**config.mk**
```make
export PLATFORM = asap7
export DESIGN_NAME = iob_axistream_packer
export DESIGN_NICKNAME = d
export VERILOG_FILES = /design/src/rtl/iob_axistream_packer.sv
export SDC_FILE = /design/constraint.sdc
export NUM_CORES = 1
export LEC_CHECK = 0
export CAP_MARGIN = 20
export CORE_ASPECT_RATIO = 2
export CORE_MARGIN = 3
export CORE_UTILIZATION = 40
export CORNER = TC
export DETAILED_ROUTE_END_ITERATION = 10
export DONT_BUFFER_PORTS = 1
export SETUP_SLACK_MARGIN = 2.0
export SYNTH_ARGS = -nofsm -noshare
export SYNTH_HDL_FRONTEND = slang
export SYNTH_SLANG_ARGS = --single-unit
```
**constraint.sdc**
```tcl
# times in ps, capacitances in fF
create_clock -name clk -period 470 [get_ports clk]
set_input_delay 70.5 -clock clk [delete_from_list [all_inputs] [get_ports clk]]
set_output_delay 70.5 -clock clk [all_outputs]
set_load 1 [all_outputs]
```
**src/rtl/iob_axistream_packer.sv**
```systemverilog
// iob_axistream_packer
//   Packs an 8-bit AXI-stream into OUT_BYTES-wide little-endian words.
//   Byte k of a word sits at m_tdata[8k+7:8k]. A frame end (s_tlast) flushes
//   a partial word, and m_tkeep marks its valid bytes contiguously from bit 0.
//   Completed frames (m_tlast beats accepted by the sink) are counted in
//   frame_cnt.
//
// Ports
//   clk, arst_n          clock, asynchronous active-low reset
//   en                   enable; when low no new input bytes are accepted
//   s_tdata/s_tvalid/s_tready/s_tlast   byte stream in
//   m_tdata/m_tkeep/m_tvalid/m_tready/m_tlast   word stream out
//   frame_cnt            frames emitted, wraps at 2^CNT_W
//
// OUT_BYTES must be >= 2.

// One byte lane: holds the accumulator byte and the output-register byte.
module iob_axistream_packer_lane (
  input  logic       clk,
  input  logic       arst_n,
  input  logic       wr,     // store din into the accumulator (non-completing byte)
  input  logic       ld,     // word completes: load the output lane, clear accumulator
  input  logic       at,     // this lane is the current byte position
  input  logic       below,  // this lane is below the current byte position
  input  logic [7:0] din,
  output logic [7:0] tdata,
  output logic       tkeep
);

  logic [7:0] acc;

  always_ff @(posedge clk or negedge arst_n) begin
    if (!arst_n)  acc <= '0;
    else if (ld)  acc <= '0;
    else if (wr)  acc <= din;
  end

  // The completing byte bypasses the accumulator and goes straight to the
  // output lane; lanes above the completing position load zero.
  always_ff @(posedge clk or negedge arst_n) begin
    if (!arst_n) begin
      tdata <= '0;
      tkeep <= 1'b0;
    end else if (ld) begin
      tkeep <= at | below;
      tdata <= at ? din : (below ? acc : 8'h00);
    end
  end

endmodule

module iob_axistream_packer #(
  parameter int OUT_BYTES = 4,
  parameter int CNT_W     = 16
) (
  input  logic                   clk,
  input  logic                   arst_n,
  input  logic                   en,
  input  logic [7:0]             s_tdata,
  input  logic                   s_tvalid,
  output logic                   s_tready,
  input  logic                   s_tlast,
  output logic [8*OUT_BYTES-1:0] m_tdata,
  output logic [OUT_BYTES-1:0]   m_tkeep,
  output logic                   m_tvalid,
  input  logic                   m_tready,
  output logic                   m_tlast,
  output logic [CNT_W-1:0]       frame_cnt
);

  localparam int POS_W = $clog2(OUT_BYTES);

  logic [POS_W-1:0] pos;
  logic             fire;
  logic             complete;
  logic             retire;

  // Ready only when the output register is free or draining this cycle, so a
  // completing byte always has somewhere to go.
  assign s_tready = en & (~m_tvalid | m_tready);
  assign fire     = s_tvalid & s_tready;
  assign complete = fire & (s_tlast | (pos == POS_W'(OUT_BYTES-1)));
  assign retire   = m_tvalid & m_tready;

  for (genvar k = 0; k < OUT_BYTES; k++) begin : g_lane
    iob_axistream_packer_lane u_lane (
      .clk    (clk),
      .arst_n (arst_n),
      .wr     (fire & ~complete & (pos == POS_W'(k))),
      .ld     (complete),
      .at     (pos == POS_W'(k)),
      .below  (pos > POS_W'(k)),
      .din    (s_tdata),
      .tdata  (m_tdata[8*k +: 8]),
      .tkeep  (m_tkeep[k])
    );
  end

  always_ff @(posedge clk or negedge arst_n) begin
    if (!arst_n)        pos <= '0;
    else if (complete)  pos <= '0;
    else if (fire)      pos <= pos + POS_W'(1);
  end

  // A word completing on the retire edge loads straight in, keeping m_tvalid high.
  always_ff @(posedge clk or negedge arst_n) begin
    if (!arst_n) begin
      m_tvalid <= 1'b0;
      m_tlast  <= 1'b0;
    end else if (complete) begin
      m_tvalid <= 1'b1;
      m_tlast  <= s_tlast;
    end else if (retire) begin
      m_tvalid <= 1'b0;
    end
  end

  always_ff @(posedge clk or negedge arst_n) begin
    if (!arst_n)                 frame_cnt <= '0;
    else if (retire & m_tlast)   frame_cnt <= frame_cnt + CNT_W'(1);
  end

endmodule

```
**asap7_excerpts/config.mk**
```make
# Excerpt of asap7/config.mk
# A value set with ?= is a default, which the design's own settings replace.
export DONT_USE_CELLS          = *x1p*_ASAP7* *xp*_ASAP7*
export DONT_USE_CELLS          += SDF* ICG*
export MIN_ROUTING_LAYER       ?= M2
export MIN_CLK_ROUTING_LAYER   ?= M4
export MAX_ROUTING_LAYER       ?= M7
```
**asap7_excerpts/tech.lef**
```lef
# Excerpt of asap7/lef/asap7_tech_1x_201209.lef
LAYER M2
  TYPE ROUTING ;
  DIRECTION HORIZONTAL ;
  WIDTH 0.018 ;
  PITCH 0.045 0.036 ;
END M2
LAYER M3
  TYPE ROUTING ;
  DIRECTION VERTICAL ;
  PITCH 0.036 ;
  WIDTH 0.018 ;
END M3
LAYER M4
  TYPE ROUTING ;
  DIRECTION HORIZONTAL ;
  PITCH 0.048 ;
  WIDTH 0.024 ;
END M4
LAYER M5
  TYPE ROUTING ;
  DIRECTION VERTICAL ;
  PITCH 0.048 ;
  WIDTH 0.024 ;
END M5
LAYER M6
  TYPE ROUTING ;
  DIRECTION HORIZONTAL ;
  PITCH 0.064 ;
  WIDTH 0.032 ;
END M6
LAYER M7
  TYPE ROUTING ;
  DIRECTION VERTICAL ;
  PITCH 0.064 ;
  WIDTH 0.032 ;
  TYPE ROUTING ;
  DIRECTION VERTICAL ;
END M7
# Excerpt of asap7/lef/asap7sc7p5t_28_R_1x_220121a.lef
SITE asap7sc7p5t
  CLASS CORE ;
  SIZE 0.054 BY 0.270 ;
END asap7sc7p5t
```
**asap7_excerpts/setRC.tcl**
```tcl
# Excerpt of asap7/setRC.tcl
# kohm/um and fF/um, for estimates until the routed wires are extracted.
set_layer_rc -layer M2 -resistance 4.62311E-02 -capacitance 1.84542E-01
set_layer_rc -layer M3 -resistance 3.63251E-02 -capacitance 1.53955E-01
set_layer_rc -layer M4 -resistance 2.03083E-02 -capacitance 1.89434E-01
set_layer_rc -layer M5 -resistance 1.93005E-02 -capacitance 1.71593E-01
set_layer_rc -layer M6 -resistance 1.18619E-02 -capacitance 1.76146E-01
set_layer_rc -layer M7 -resistance 1.25311E-02 -capacitance 1.47030E-01
set_wire_rc -signal -resistance 3.23151E-02 -capacitance 1.73323E-01
set_wire_rc -clock -resistance 5.13971E-02 -capacitance 1.44549E-01
```
**asap7_excerpts/cells.lib**
```liberty
/* An excerpt, not the whole library; the values are those that the flow read. It holds, for a
   selection of cell families, the type with the most instances after synthesis (run 1). It also
   covers part of the worst setup path after synthesis (run 1). Some of that path's arcs have their
   delay table, with only the index points near the path's slews and loads. Where several tables fit
   an arc's edges, the slowest sets its delay; tables that set no delay on this path are left out.
   All files have the units and conditions of the first. Other cells, attributes and tables are
   omitted. */
/* asap7/lib/NLDM/asap7sc7p5t_AO_RVT_TT_nldm_211120.lib.gz */
library (asap7sc7p5t_AO_RVT_TT_nldm_211120) {
  delay_model : table_lookup;
  capacitive_load_unit (1,ff);
  leakage_power_unit : "1pW";
  time_unit : "1ps";
  voltage_unit : "1V";
  nom_temperature : 25;
  nom_voltage : 0.7;
  operating_conditions (PVT_0P7V_25C) {
    process : 1;
    temperature : 25;
    voltage : 0.7;
  }
  lu_table_template (delay_template_7x7_x1) {
    variable_1 : input_net_transition;
    variable_2 : total_output_net_capacitance;
  }
  cell (AO21x1_ASAP7_75t_R) {
    area : 0.08748;
    leakage_power () {
      value : 121.333;
    }
    pin (Y) {
      direction : output;
      function : "(A1 * A2) + (B)";
    }
    pin (A1) {
      direction : input;
      capacitance : 0.556025;
    }
    pin (A2) {
      direction : input;
      capacitance : 0.57002;
    }
    pin (B) {
      direction : input;
      capacitance : 0.570737;
    }
  }
  cell (AOI21x1_ASAP7_75t_R) {
    area : 0.11664;
    pin (Y) {
      direction : output;
      function : "(!A1 * !B) + (!A2 * !B)";
      timing () {
        related_pin : "B";
        timing_sense : negative_unate;
        timing_type : combinational;
        when : "(A1 * !A2)";
        cell_rise (delay_template_7x7_x1) {
          index_1 ("10, 20");
          index_2 ("0.36, 0.72");
          values ( \
            "10.3047, 11.7541", \
            "13.0771, 14.8806" \
          );
        }
      }
    }
    pin (A1) {
      direction : input;
      capacitance : 1.11252;
    }
    pin (A2) {
      direction : input;
      capacitance : 0.963289;
    }
    pin (B) {
      direction : input;
      capacitance : 1.13437;
    }
  }
}
/* asap7/lib/NLDM/asap7sc7p5t_INVBUF_RVT_TT_nldm_220122.lib.gz */
library (asap7sc7p5t_INVBUF_RVT_TT_nldm_211120) {
  lu_table_template (delay_template_7x7_x1) {
    variable_1 : input_net_transition;
    variable_2 : total_output_net_capacitance;
  }
  cell (BUFx3_ASAP7_75t_R) {
    area : 0.08748;
    pin (Y) {
      direction : output;
      function : "A";
      timing () {
        related_pin : "A";
        timing_sense : positive_unate;
        timing_type : combinational;
        cell_fall (delay_template_7x7_x1) {
          index_1 ("5, 10, 20, 40");
          index_2 ("2.88, 5.76");
          values ( \
            "18.8667, 22.6254", \
            "20.5664, 24.3236", \
            "24.2364, 27.9728", \
            "30.5576, 34.4179" \
          );
        }
      }
    }
    pin (A) {
      direction : input;
      capacitance : 0.62959;
    }
  }
  cell (BUFx6f_ASAP7_75t_R) {
    area : 0.1458;
    pin (Y) {
      direction : output;
      function : "A";
      timing () {
        related_pin : "A";
        timing_sense : positive_unate;
        timing_type : combinational;
        cell_fall (delay_template_7x7_x1) {
          index_1 ("10, 20, 40");
          index_2 ("2.88, 5.76");
          values ( \
            "17.6858, 19.9362", \
            "21.2604, 23.4789", \
            "27.2737, 29.6023" \
          );
        }
      }
    }
    pin (A) {
      direction : input;
      capacitance : 1.20287;
    }
  }
  cell (INVx1_ASAP7_75t_R) {
    area : 0.04374;
    leakage_power () {
      value : 51.1588;
    }
    pin (Y) {
      direction : output;
      function : "!A";
    }
    pin (A) {
      direction : input;
      capacitance : 0.619928;
    }
  }
}
/* asap7/lib/NLDM/asap7sc7p5t_OA_RVT_TT_nldm_211120.lib.gz */
library (asap7sc7p5t_OA_RVT_TT_nldm_211120) {
  lu_table_template (delay_template_7x7_x1) {
    variable_1 : input_net_transition;
    variable_2 : total_output_net_capacitance;
  }
  cell (OA21x2_ASAP7_75t_R) {
    area : 0.10206;
    pin (Y) {
      direction : output;
      function : "(A1 * B) + (A2 * B)";
      timing () {
        related_pin : "B";
        timing_sense : positive_unate;
        timing_type : combinational;
        when : "(A1 * !A2)";
        cell_fall (delay_template_7x7_x1) {
          index_1 ("10, 20");
          index_2 ("1.44, 2.88, 5.76");
          values ( \
            "18.7101, 21.695, 26.8477", \
            "22.3075, 25.2924, 30.4652" \
          );
        }
      }
    }
    pin (A1) {
      direction : input;
      capacitance : 0.554684;
    }
    pin (A2) {
      direction : input;
      capacitance : 0.584891;
    }
    pin (B) {
      direction : input;
      capacitance : 0.572654;
    }
  }
}
/* asap7/lib/NLDM/asap7sc7p5t_SEQ_RVT_TT_nldm_220123.lib */
library (asap7sc7p5t_SEQ_RVT_TT_nldm_220123) {
  cell (DFFASRHQNx1_ASAP7_75t_R) {
    area : 0.37908;
    leakage_power () {
      value : 288.555;
    }
    pin (QN) {
      direction : output;
      function : "IQN";
    }
    pin (CLK) {
      direction : input;
      capacitance : 0.462899;
    }
    pin (D) {
      direction : input;
      capacitance : 0.561679;
    }
    pin (RESETN) {
      direction : input;
      capacitance : 0.73979;
    }
    pin (SETN) {
      direction : input;
      capacitance : 1.07945;
    }
    ff (IQN,IQNN) {
      clear : "!SETN";
      clocked_on : "CLK";
      next_state : "!D";
      preset : "!RESETN";
    }
  }
}
```
Yosys cells after proc, flatten, opt, wreduce, memory -nomap -nowiden
Cells that the tools add are included.
{"block": "op_classes", "n_addsub": 2, "multipliers": 0, "div": 0, "magnitude_cmp": 3, "eq_ne": 3, "shift": 0, "n_mux": 17, "bitwise_logic": 16, "n_reduce_logical": 6}
{"cell": "$mux W8", "n": 13}
{"cell": "$add A16 B1 Y16 const B", "n": 1}
{"cell": "$reduce_bool A2 Y1", "n": 5}
{"cell": "$and A1 B1 Y1", "n": 9}
{"cell": "$or A1 B1 Y1", "n": 5}
{"cell": "$eq A2 B2 Y1 const B", "n": 2}
{"cell": "$gt A2 B1 Y1 const B", "n": 2}
{"cell": "$mux W2", "n": 2}
{"cell": "$add A2 B1 Y2 const B", "n": 1}
{"cell": "$eq A2 B1 Y1 const B", "n": 1}
{"cell": "$gt A2 B2 Y1 const B", "n": 1}
{"cell": "$logic_not A2 Y1", "n": 1}
{"cell": "$mux W1", "n": 2}
{"cell": "$not A1 Y1", "n": 2}
{"block": "totals", "ff_bits": 80, "latch_bits": 0, "ram_bits": 0, "mem_bits_ro": 0, "in_bits": 14, "output_inout_bits": 55, "n_memories": 0}

Depth between registers and ports, before layout
Gate-level depths: netlist (run 1).
{"block": "logic_depth", "ltp_word": 10, "mapped_depth": 7}

Modules after synthesis
From an unflattened synthesis (run 1), not the netlist that was laid out.
{"block": "hier_totals", "cells_unflattened": 411, "hier_area_um2": 64.837}
{"mod": "iob_axistream_packer_lane", "n_inst": 4, "cells_each": 77, "area_each_um2": 12.393, "seq_area_each_um2": 6.444}
{"mod": "iob_axistream_packer", "n_inst": 1, "cells_each": 103, "area_each_um2": 15.265, "seq_area_each_um2": 7.582}

Worst setup path before layout (run 1)
OpenSTA, ideal clock, no wires.
{"block": "synth_path", "kind": "in2reg", "startpoint": "in s_tvalid", "endpoint": "reg g_lane[0].u_lane.tdata[6]", "setup_ps": 23.5, "arrival_time_ps": 230.5, "required_ps": 446.5, "slack_ps": 215.9, "stages": 6, "path_buffers": 2, "cell_sequence": "OA211x2 -> BUFx3 -> OA21x2 -> BUFx6f -> OA211x2 -> AOI21x1"}
{"block": "synth_via", "elab_chain_len": 2}
{"item": "from (decl)", "line": "60", "text": "input logic s_tvalid,"}
{"item": "$and A1 B1 Y1", "line": "81", "text": "assign fire = s_tvalid & s_tready;"}
{"item": "$and A1 B1 Y1", "line": "82", "text": "assign complete = fire & (s_tlast | (pos == POS_W'(OUT_BYTES-1)));"}
{"item": "to (signal assigned)", "line": "46", "text": "tdata <= at ? din : (below ? acc : 8'h00);"}
{"item": "to (decl)", "line": "26", "text": "output logic [7:0] tdata,"}
No other way between the ends.
A chain may end at the register's enable or synchronous reset.

Final worst setup path (run 1)
{"block": "layout_path", "startpoint": "reg pos[1]", "endpoint": "reg g_lane[1].u_lane.tdata[5]"}
{"block": "layout_via", "elab_chain_len": 3, "word_cells_on_any_way": 7, "classes_between": "1 x order compare; 2 x eq/ne; 2 x mux; 2 x bitwise"}
{"item": "from (decl)", "line": "73", "text": "logic [POS_W-1:0] pos;"}
{"item": "from (signal assigned)", "line": "102", "text": "else if (fire) pos <= pos + POS_W'(1);"}
{"item": "$gt A2 B1 Y1 / $eq A2 B2 Y1 (equally long branches)", "line": "92, 82"}
{"item": "$mux W8 / $or A1 B1 Y1 (equally long branches)", "line": "46, 82"}
{"item": "$mux W8 / $and A1 B1 Y1 (equally long branches)", "line": "46, 82"}
{"item": "to (signal assigned)", "line": "46"}
{"item": "to (decl)", "line": "26"}
Parallel ways exist; a longest one is shown, timed or not.

The excerpt's cells in the synthesized netlist (run 1)
{"cell_type": "DFFASRHQNx1", "n": 80, "area_um2": 30.326}
{"cell_type": "INVx1", "n": 75, "area_um2": 3.280}
{"cell_type": "AO21x1", "n": 35, "area_um2": 3.062}
{"cell_type": "OA21x2", "n": 13, "area_um2": 1.327}
{"cell_type": "AOI21x1", "n": 8, "area_um2": 0.933}
{"cell_type": "BUFx3", "n": 7, "area_um2": 0.612}
{"cell_type": "BUFx6f", "n": 2, "area_um2": 0.292}
{"cell_type": "types not in the excerpt (22)", "n": 150, "area_um2": 15.776}
{"cell_type": "all cells", "n": 370, "area_um2": 55.608}

Cell delays on the worst setup path before layout (run 1)
OpenSTA, ideal clock, no wires.
{"block": "synth_path_start", "kind": "in2reg", "port_arrival_ps": 70.5}
{"cell_type": "OA211x2", "pins": "C -> Y", "edge_in_out": "fall -> fall", "input_transition_ps": 0.0, "load_cap_fF": 0.63, "cell_delay_ps": 33.1}
{"cell_type": "BUFx3", "pins": "A -> Y", "edge_in_out": "fall -> fall", "input_transition_ps": 12.8, "load_cap_fF": 5.58, "cell_delay_ps": 25.1}
{"cell_type": "OA21x2", "pins": "B -> Y", "edge_in_out": "fall -> fall", "input_transition_ps": 17.1, "load_cap_fF": 4.51, "cell_delay_ps": 27.2}
{"cell_type": "BUFx6f", "pins": "A -> Y", "edge_in_out": "fall -> fall", "input_transition_ps": 21.8, "load_cap_fF": 5.68, "cell_delay_ps": 24.0}
{"cell_type": "OA211x2", "pins": "C -> Y", "edge_in_out": "fall -> fall", "input_transition_ps": 11.4, "load_cap_fF": 1.13, "cell_delay_ps": 38.3}
{"cell_type": "AOI21x1", "pins": "B -> Y", "edge_in_out": "fall -> rise", "input_transition_ps": 14.5, "load_cap_fF": 0.56, "cell_delay_ps": 12.5}
{"block": "synth_capture", "arrival_time_ps": 230.5, "required_ps": 446.5, "slack_ps": 215.9}

==> metrics.md, run 1 <==
| Metric | Value |
|---|---|
| Setup Fix Bufs, Post-CTS | `0` |
| Vias in the first global route | `3,279` |
| Share of cells above drive strength 1 | `14.8%` |
| Sequential share of the synthesized area | `54.5%` |
| Yosys warns | `1` |
| Final nets | `454` |
| Final setup viols | `0` |
| GRT Total Usage | `4.53%` |
| Nature of the critical path endpoint | `flip-flop` |
| Crit-path slowest cell | `OAI21x1` |
| Comb pwr share | `24.6%` |
| Core Region | `134 sq um` |
| Crit. Startpoint | `pos[1]` |
| Die area | `325 sq um` |
| Crit path cell chain | `NOR2x1 -> OAI21x1 -> AO221x1 -> OA21x2` |
| # port buffers | `0` |
| Switching power | `0.175 mW` |
| Switching share of power | `33.2%` |
| Number of remaining DRC errors | `0` |
| Final Hold Violating Endpoints | `0` |
| Mapped Cells | `370` |
| CTS tree | `done` |
| Die height | `22.7 um` |
| Leakage | `36.0 nW` |
| Worst-Margin Slew | `266 ps` |
| Largest cells by area after synthesis | `DFFASRHQNx1 (55%), INVx1 (5.9%), AO21x1 (5.5%), NOR2x1 (3.3%), AND3x1 (3.0%)` |
| Die X | `14.3 um` |
| Placed Cells incl. Taps | `548` |
| RSZ-0062 raised after global routing | `false` |
| M4 Routed Length | `201 um` |
| Rel. slew slack | `16.9%` |
| Synth top area share | `54.5%` |
| Place WS | `120 ps` |
| Internal power | `0.352 mW` |
| Cts bufs inserted | `9` |
| Post-CTS Hold Fix Bufs | `1` |
| Post-DP HPWL | `928 um` |
| Worst Path Max Fanout | `35` |
| H-Tree Depth | `3` |
| Clock sinks | `80` |
| WS Path Type | `reg -> reg` |
| DRT M2 WL | `341 um` |
| Startpoint Class | `flip-flop` |
| Seq pwr share | `47.1%` |
| Wire length per cell | `2.16 um` |
| Clk network pwr share | `28.3%` |
| Clock Path Buffers | `2` |
| Final min period | `359 ps` |
| IO Count | `69` |
| Fin cells | `565` |
| CTS root buf | `BUFx4` |
| 1st-pass router iterations | `4` |
| RD Place Congestion | `0.542` |
| # diodes | `0` |
| Area grow syn2layout | `13.3%` |
| Vias per cell | `6.10` |
| Row cnt | `60` |
| Status | `finished, final reports clean` |
| Netlist Area Pre-Place | `55.6 sq um` |
| Avg Cell Area, Syn | `0.150 sq um` |
| Setup TNS Final | `0 ps` |
| Largest stage delay on the critical path | `130 ps` |
| Overflow after GRT | `0` |
| DR iter-0 viols | `78` |
| Worst EP required | `516 ps` |
| Hold Crit Class | `in -> reg` |
| Highest Clock Rate | `2780 MHz` |
| Reg2reg start | `pos[1]` |
| Power per Cell Area | `8360 nW/um^2` |
| M3 WL | `617 um` |
| Max Transition Viols Final | `0` |
| First-pass GRT wire length | `1830 um` |
| Leading area contributor after synthesis | `DFFASRHQNx1` |
| Initial Util | `41.5%` |
| Final wirelength | `1220 um` |
| Yosys cell types | `29` |
| Post-route ant nets | `0` |
| Worst-path clk slew | `25 ps` |
| Critical Path AT | `406 ps` |
| Worst Skew | `3.64 ps` |
| Max Cap Viol | `0` |
| Clock Latency Late Sink | `64 ps` |
| Min-delay src | `s_tdata[5]` |
| Yosys reg bits | `80` |
| Final worst path period share | `76.5%` |
| Largest net degree at the start of global routing | `81` |
| Commonest non-fill, non-tap cells in the layout | `DFFASRHQNx1 (80), TIEHIx1 (80), INVx1 (75), AO21x1 (35), NOR2x1 (21)` |
| Peak VDD IR | `1.82 mV` |
| Vias | `3,449` |
| Setup slack after layout | `111 ps` |
==> metal layers <==
metal | track usage, % | up-vias | part of all wire [%]
M7 | 0 | - | 0
M6 | 0 | 0 | 0
M5 | 1.89 | 0 | 4.8
M4 | 3.54 | 40 | 16
M3 | 9.54 | 226 | 51
M2 | 7.25 | 1923 | 28
M1 | - | 1260 | -
==> synthesized netlist by cell type, drive strengths merged <==
library cell,count
DFFASRHQN,80
INV,75
AO21,35
BUF,22
NOR2,21
AND3,19
XNOR2,15
OA21,13
NAND2,12
AND2,11
AO22,9
OA211,9
OR3,9
AO221,8
AO32,8
AOI21,8
OR4,8
OAI21,2
OR2,2
AND4,1
OAI22,1
OR5,1
TIEHI,1
==> power by group through the flow <==
stage / sequential [mW] / clock, mW / combinational [mW]
after floorplan: 0.250 / 0 / 0.118
after global placement: 0.253 / 0 / 0.128
after detailed placement: 0.254 / 0 / 0.129
after CTS: 0.249 / 0.151 / 0.134
after global routing: 0.252 / 0.156 / 0.141
final: 0.248 / 0.149 / 0.130
==> logic make-up (layout without fill, tap and decap cells) <==
kind of cell	after synthesis	in the layout	synth area share [%]
compound gates	93	93	18.1
xor+xnor	15	15	4.46
other cells	1	80	0.0787
simple gates	84	84	13.6
buf+inv	97	93	9.31
flops	80	80	54.5
==> through the flow <==
stage          util [%]  cell area (sq um)  hold slack (ps)  total power, mW
2_1_floorplan         -               59.1             49.3            0.367
3_3_place_gp       45.4               60.8             53.7            0.381
3_5_place_dp       45.4               60.8             53.5            0.383
4_1_cts            47.1               63.0             7.60            0.533
5_1_grt            47.1               63.0             5.18            0.549
6_report           47.1               63.0             9.65            0.527
==> area by class of cell <==
class	instances	area, sq um
sequential	80	30.3
clock buffer	14	1.91
multi-input combinational	192	20.1
fill	748	70.8
timing repair buffer	2	0.262
tap	120	3.50
inverter	75	3.28
clock inverter	2	0.175
tie	80	3.50
==> registers in the layout, summed over array words and instances (netlist names) <==
register and count:
g_lane.u_lane.tdata 32, g_lane.u_lane.acc 24, frame_cnt 16, g_lane.u_lane.tkeep 4, pos 2, m_tlast 1, m_tvalid 1
==> worst max-delay path, delay by kind of cell, from the launching register on <==
family	cells	cell delay [ps]
AO/OA/AOI/OAI	3	207
flip-flops	1	75
AND/OR/NAND/NOR	1	50
==> worst paths after layout <==
| kind | end | slack, ps | depth (start not counted) |
|---|---|---|---|
| hold reg to reg | g_lane[0].u_lane.tkeep | 55 | 1 |
| max in group asynchronous | g_lane[1].u_lane.tdata[0] | 411 | 1 |
| min in group asynchronous | frame_cnt[7] | 14 | 1 |
| setup / recovery | g_lane[1].u_lane.tdata[5] | 111 | 4 |
| setup reg to reg | g_lane[1].u_lane.tdata[5] | 111 | 4 |
| hold / removal | g_lane[0].u_lane.acc[5] | 10 | 1 |
Note: power is estimated with default switching activity, not from simulation.
==> run 2: changes to the inputs <==
--- a/config.mk
+++ b/config.mk
@@ -5,6 +5,7 @@
 export SDC_FILE = /design/constraint.sdc
 export NUM_CORES = 1
 export LEC_CHECK = 0
+export ABC_AREA = 1
 export CAP_MARGIN = 20
 export CORE_ASPECT_RATIO = 2
 export CORE_MARGIN = 3
==> constraint.sdc (replaced) <==
# times in ps, capacitances in fF
create_clock -name clk -period 290 [get_ports clk]
set_input_delay 43.5 -clock clk [delete_from_list [all_inputs] [get_ports clk]]
set_output_delay 43.5 -clock clk [all_outputs]
set_load 1 [all_outputs]
==> metrics.md, run 2 <==
| Metric | Value |
|---|---|
| Status | `finished, final reports clean` |
| Post-route cell area | `71.5 sq um (+14%)` |
| Largest net degree at the start of global routing | `81 (unchanged)` |
| Final worst path period share | `91.9% (+15 points)` |
| Die X | `14.8 um (+3.3%)` |
| Clock Path Buffers | `2 (unchanged)` |
| M4 Routed Length | `134 um (-33%)` |
| Row cnt | `64 (+6.7%)` |
| Power per Cell Area | `16,000 nW/um^2 (+91%)` |
| Commonest non-fill, non-tap cell in the layout | `INVx1` |
| CTS tree | `done` |
| RR Endpoint | `g_lane[1].u_lane.tdata[4]` |
| Worst-Margin Slew | `256 ps (-9.76 ps)` |
| R2R cell count | `6 (+2)` |
| Final wirelength | `1410 um (+16%)` |
| 1st-pass router iterations | `3 (-1)` |
| Final nets | `538 (+19%)` |
| Die area | `350 sq um (+7.6%)` |
| # diodes | `0 (unchanged)` |
| Multi-input gate area | `25.7 sq um (+28%)` |
| WS Path Type | `reg -> reg` |
| Commonest non-fill, non-tap cells in the layout | `INVx1 (96), DFFASRHQNx1 (80), TIEHIx1 (80), NOR2x1 (68), AOI21x1 (43)` |
| DR iter-0 viols | `37 (-53%)` |
| Synth top area share | `48.9% (-5.7 points)` |
| Final setup viols | `0 (unchanged)` |
| Yosys warns | `1 (unchanged)` |
| IO Count | `69 (unchanged)` |
| Wire length per cell | `2.15 um (-0.46%)` |
| Hold Crit Class | `in -> reg` |
| Leading area contributor after synthesis | `DFFASRHQNx1` |
| Crit path cell chain | `OA21x2 -> NAND2x1 -> NOR2x2 -> BUFx6f -> NOR2x1 -> AOI21x1` |
| Setup TNS Final | `0 ps (unchanged)` |
| Fill cell count | `799 (+6.8%)` |
| M3 WL | `801 um (+30%)` |
| RSZ-0062 raised after global routing | `false` |
| Max reg flops | `32 (unchanged)` |
| Max Cap Viol | `0 (unchanged)` |
| GRT Total Usage | `4.96% (+0.43 points)` |
| Cts bufs inserted | `9 (unchanged)` |
| Reg2Reg Setup Slack | `23 ps (-87 ps)` |
| Placed Cells incl. Taps | `627 (+14%)` |
| Overflow after GRT | `0 (unchanged)` |
| Critical Path AT | `312 ps (-93 ps)` |
| Clock Latency Late Sink | `65 ps (about the same)` |
| Mapped Cells | `432 (+17%)` |
| Vias | `3,809 (+10%)` |
| Yosys reg bits | `80 (unchanged)` |
| Cell with the most instances after synthesis | `INVx1` |
| Fin cells | `656 (+16%)` |
| Yosys cell types | `24 (-17%)` |
| Core Region | `151 sq um (+13%)` |
| Startpoint Class | `flip-flop` |
| Largest cells by area after synthesis | `DFFASRHQNx1 (49%), NOR2x1 (9.6%), AOI21x1 (8.1%), INVx1 (6.8%), OAI21x1 (5.6%)` |
| Area grow syn2layout | `15.3%` |
| Leakage | `42.2 nW (+17%)` |
| Vias per cell | `5.81 (-4.9%)` |
| Placed inst area | `68.6 sq um (+13%)` |
| Avg Cell Area, Syn | `0.144 sq um (-4.4%)` |
| Fraction of registers with async set/reset | `100% (unchanged)` |
| Worst Path Max Fanout | `33 (-5.7%)` |
| Initial Util | `41.0% (-0.50 points)` |
| Sequential share of the synthesized area | `48.9% (-5.7 points)` |
| Rel. slew slack | `20.0% (+3.0 points)` |
| Storage element area | `30.3 sq um (unchanged)` |
| Most frequent cells after synthesis | `INVx1 (96), DFFASRHQNx1 (80), NOR2x1 (68)` |
| RD Place Congestion | `0.520 (-4.1%)` |
| Post-route ant nets | `0 (unchanged)` |
| Clock sinks | `80 (unchanged)` |
| Final Hold Violating Endpoints | `0 (unchanged)` |
| Max Transition Viols Final | `0 (unchanged)` |
| Highest Clock Rate | `3750 MHz (+35%)` |
| Final min period | `267 ps (-92.9 ps)` |
| Worst-path clk slew | `26 ps (about the same)` |
| # port buffers | `0 (unchanged)` |
| Setup slack after layout | `23.4 ps (-87.1 ps)` |
| Reg with most FFs | `g_lane.u_lane.tdata` |
| Power Total | `1.14 mW (+120%)` |
| Number of remaining DRC errors | `0 (unchanged)` |
| Largest registers | `g_lane.u_lane.tdata x32, g_lane.u_lane.acc x24, frame_cnt x16` |
| Die height | `23.6 um (+4.1%)` |
| Primary FF master, synth | `DFFASRHQNx1` |
| Peak VDD IR | `3.25 mV (+78%)` |
| First-pass GRT wire length | `2140 um (+17%)` |
| Vias in the first global route | `3,670 (+12%)` |
| Share of cells above drive strength 1 | `11.2% (-3.7 points)` |
| Nature of the critical path endpoint | `flip-flop` |
| CTS root buf | `BUFx4` |
| Post-DP HPWL | `1110 um (+19%)` |
| Netlist Area Pre-Place | `62.1 sq um (+12%)` |
| Worst EP required | `336 ps (-180 ps)` |
| DRT M2 WL | `428 um (+26%)` |
| Crit. Startpoint | `m_tvalid` |
| H-Tree Depth | `3 (unchanged)` |
| Worst Skew | `4.87 ps (+1.23 ps)` |
| Reg2reg start | `m_tvalid` |
| Crit-path slowest cell | `DFFASRHQNx1` |
| Largest stage delay on the critical path | `75 ps (-55 ps)` |
| Place WS | `26.3 ps (-94.1 ps)` |
| Crit path to | `g_lane[1].u_lane.tdata[4]` |
==> run 2: changes by cell type after synthesis, sizes merged, moves of 21 or more <==
cell	before	now
AO21	35	10
AOI21	8	43
INV	75	96
NOR2	21	71
OAI21	2	30
==> run 2: layout make-up <==
type / instances / share of cell area, %
clock buffer: 14 / 2.49
sequential: 80 / 42.4
multi-input combinational: 234 / 36.0
tap: 128 / 5.22
tie: 80 / 4.89
inverter: 96 / 5.87
timing repair buffer: 23 / 3.08
clock inverter: 1 / 0.102
==> run 2: cells by family (layout without fill, tap and decap cells) <==
logic type | count (synthesis) | after routing | synth area share [%]
XOR/XNOR | 12 | 12 | 3.10
AND/OR/NAND/NOR | 113 | 113 | 17.3
other | 1 | 80 | 0.0705
AO/OA/AOI/OAI | 109 | 109 | 21.1
buffers and inverters | 117 | 134 | 9.59
flip-flops | 80 | 80 | 48.9
==> run 2: critical path: cells and delay by family, from the launching register on <==
kind                   cells  cell delay [ps]
DFF                        1               75
and+or+nand+nor            3               65
AOI/OAI and AO/OA          2               56
buffers and inverters      1               40
==> run 2: metal layers <==
layer  vias up  track usage (%)  part of all wire, %
M7           -                0                    0
M6           0                0                    0
M5           0             1.61                  3.2
M4          41             2.19                  9.5
M3         165             11.6                   57
M2        2171             8.36                   30
M1        1432                -                    -
==> run 2: per-stage QoR <==
stage / hold slack (ps) / utilization, %
final: 5.69 / 47.3
after global routing: 3.70 / 47.3
after CTS: 2.92 / 47.3
after detailed placement: 26.2 / 45.4
after global placement: 26.6 / 45.4
after floorplan: 22.3 / -
==> run 2: how the worst min path moves through the flow <==
stage               start                         to  slack (ps)  cells after the start
2_1_floorplan      arst_n               frame_cnt[0]          22                      0
3_3_place_gp       arst_n               frame_cnt[0]          27                      0
3_5_place_dp       arst_n               frame_cnt[0]          26                      0
4_1_cts           s_tlast                    m_tlast           3                      3
5_1_grt        s_tdata[7]  g_lane[2].u_lane.tdata[7]           4                      3
6_report          s_tlast                    m_tlast           6                      3
==> run 2: where the power goes <==
group	internal [mW]	switching [mW]	leakage (nW)
clock	0.115	0.108	2.38
sequential	0.429	0.0572	14.4
combinational	0.147	0.287	25.4
==> run 2: repair_timing <==
item	in CTS	in global routing
hold buffers	13	1
endpoints found under the hold margin	131	5
setup buffers	0	0
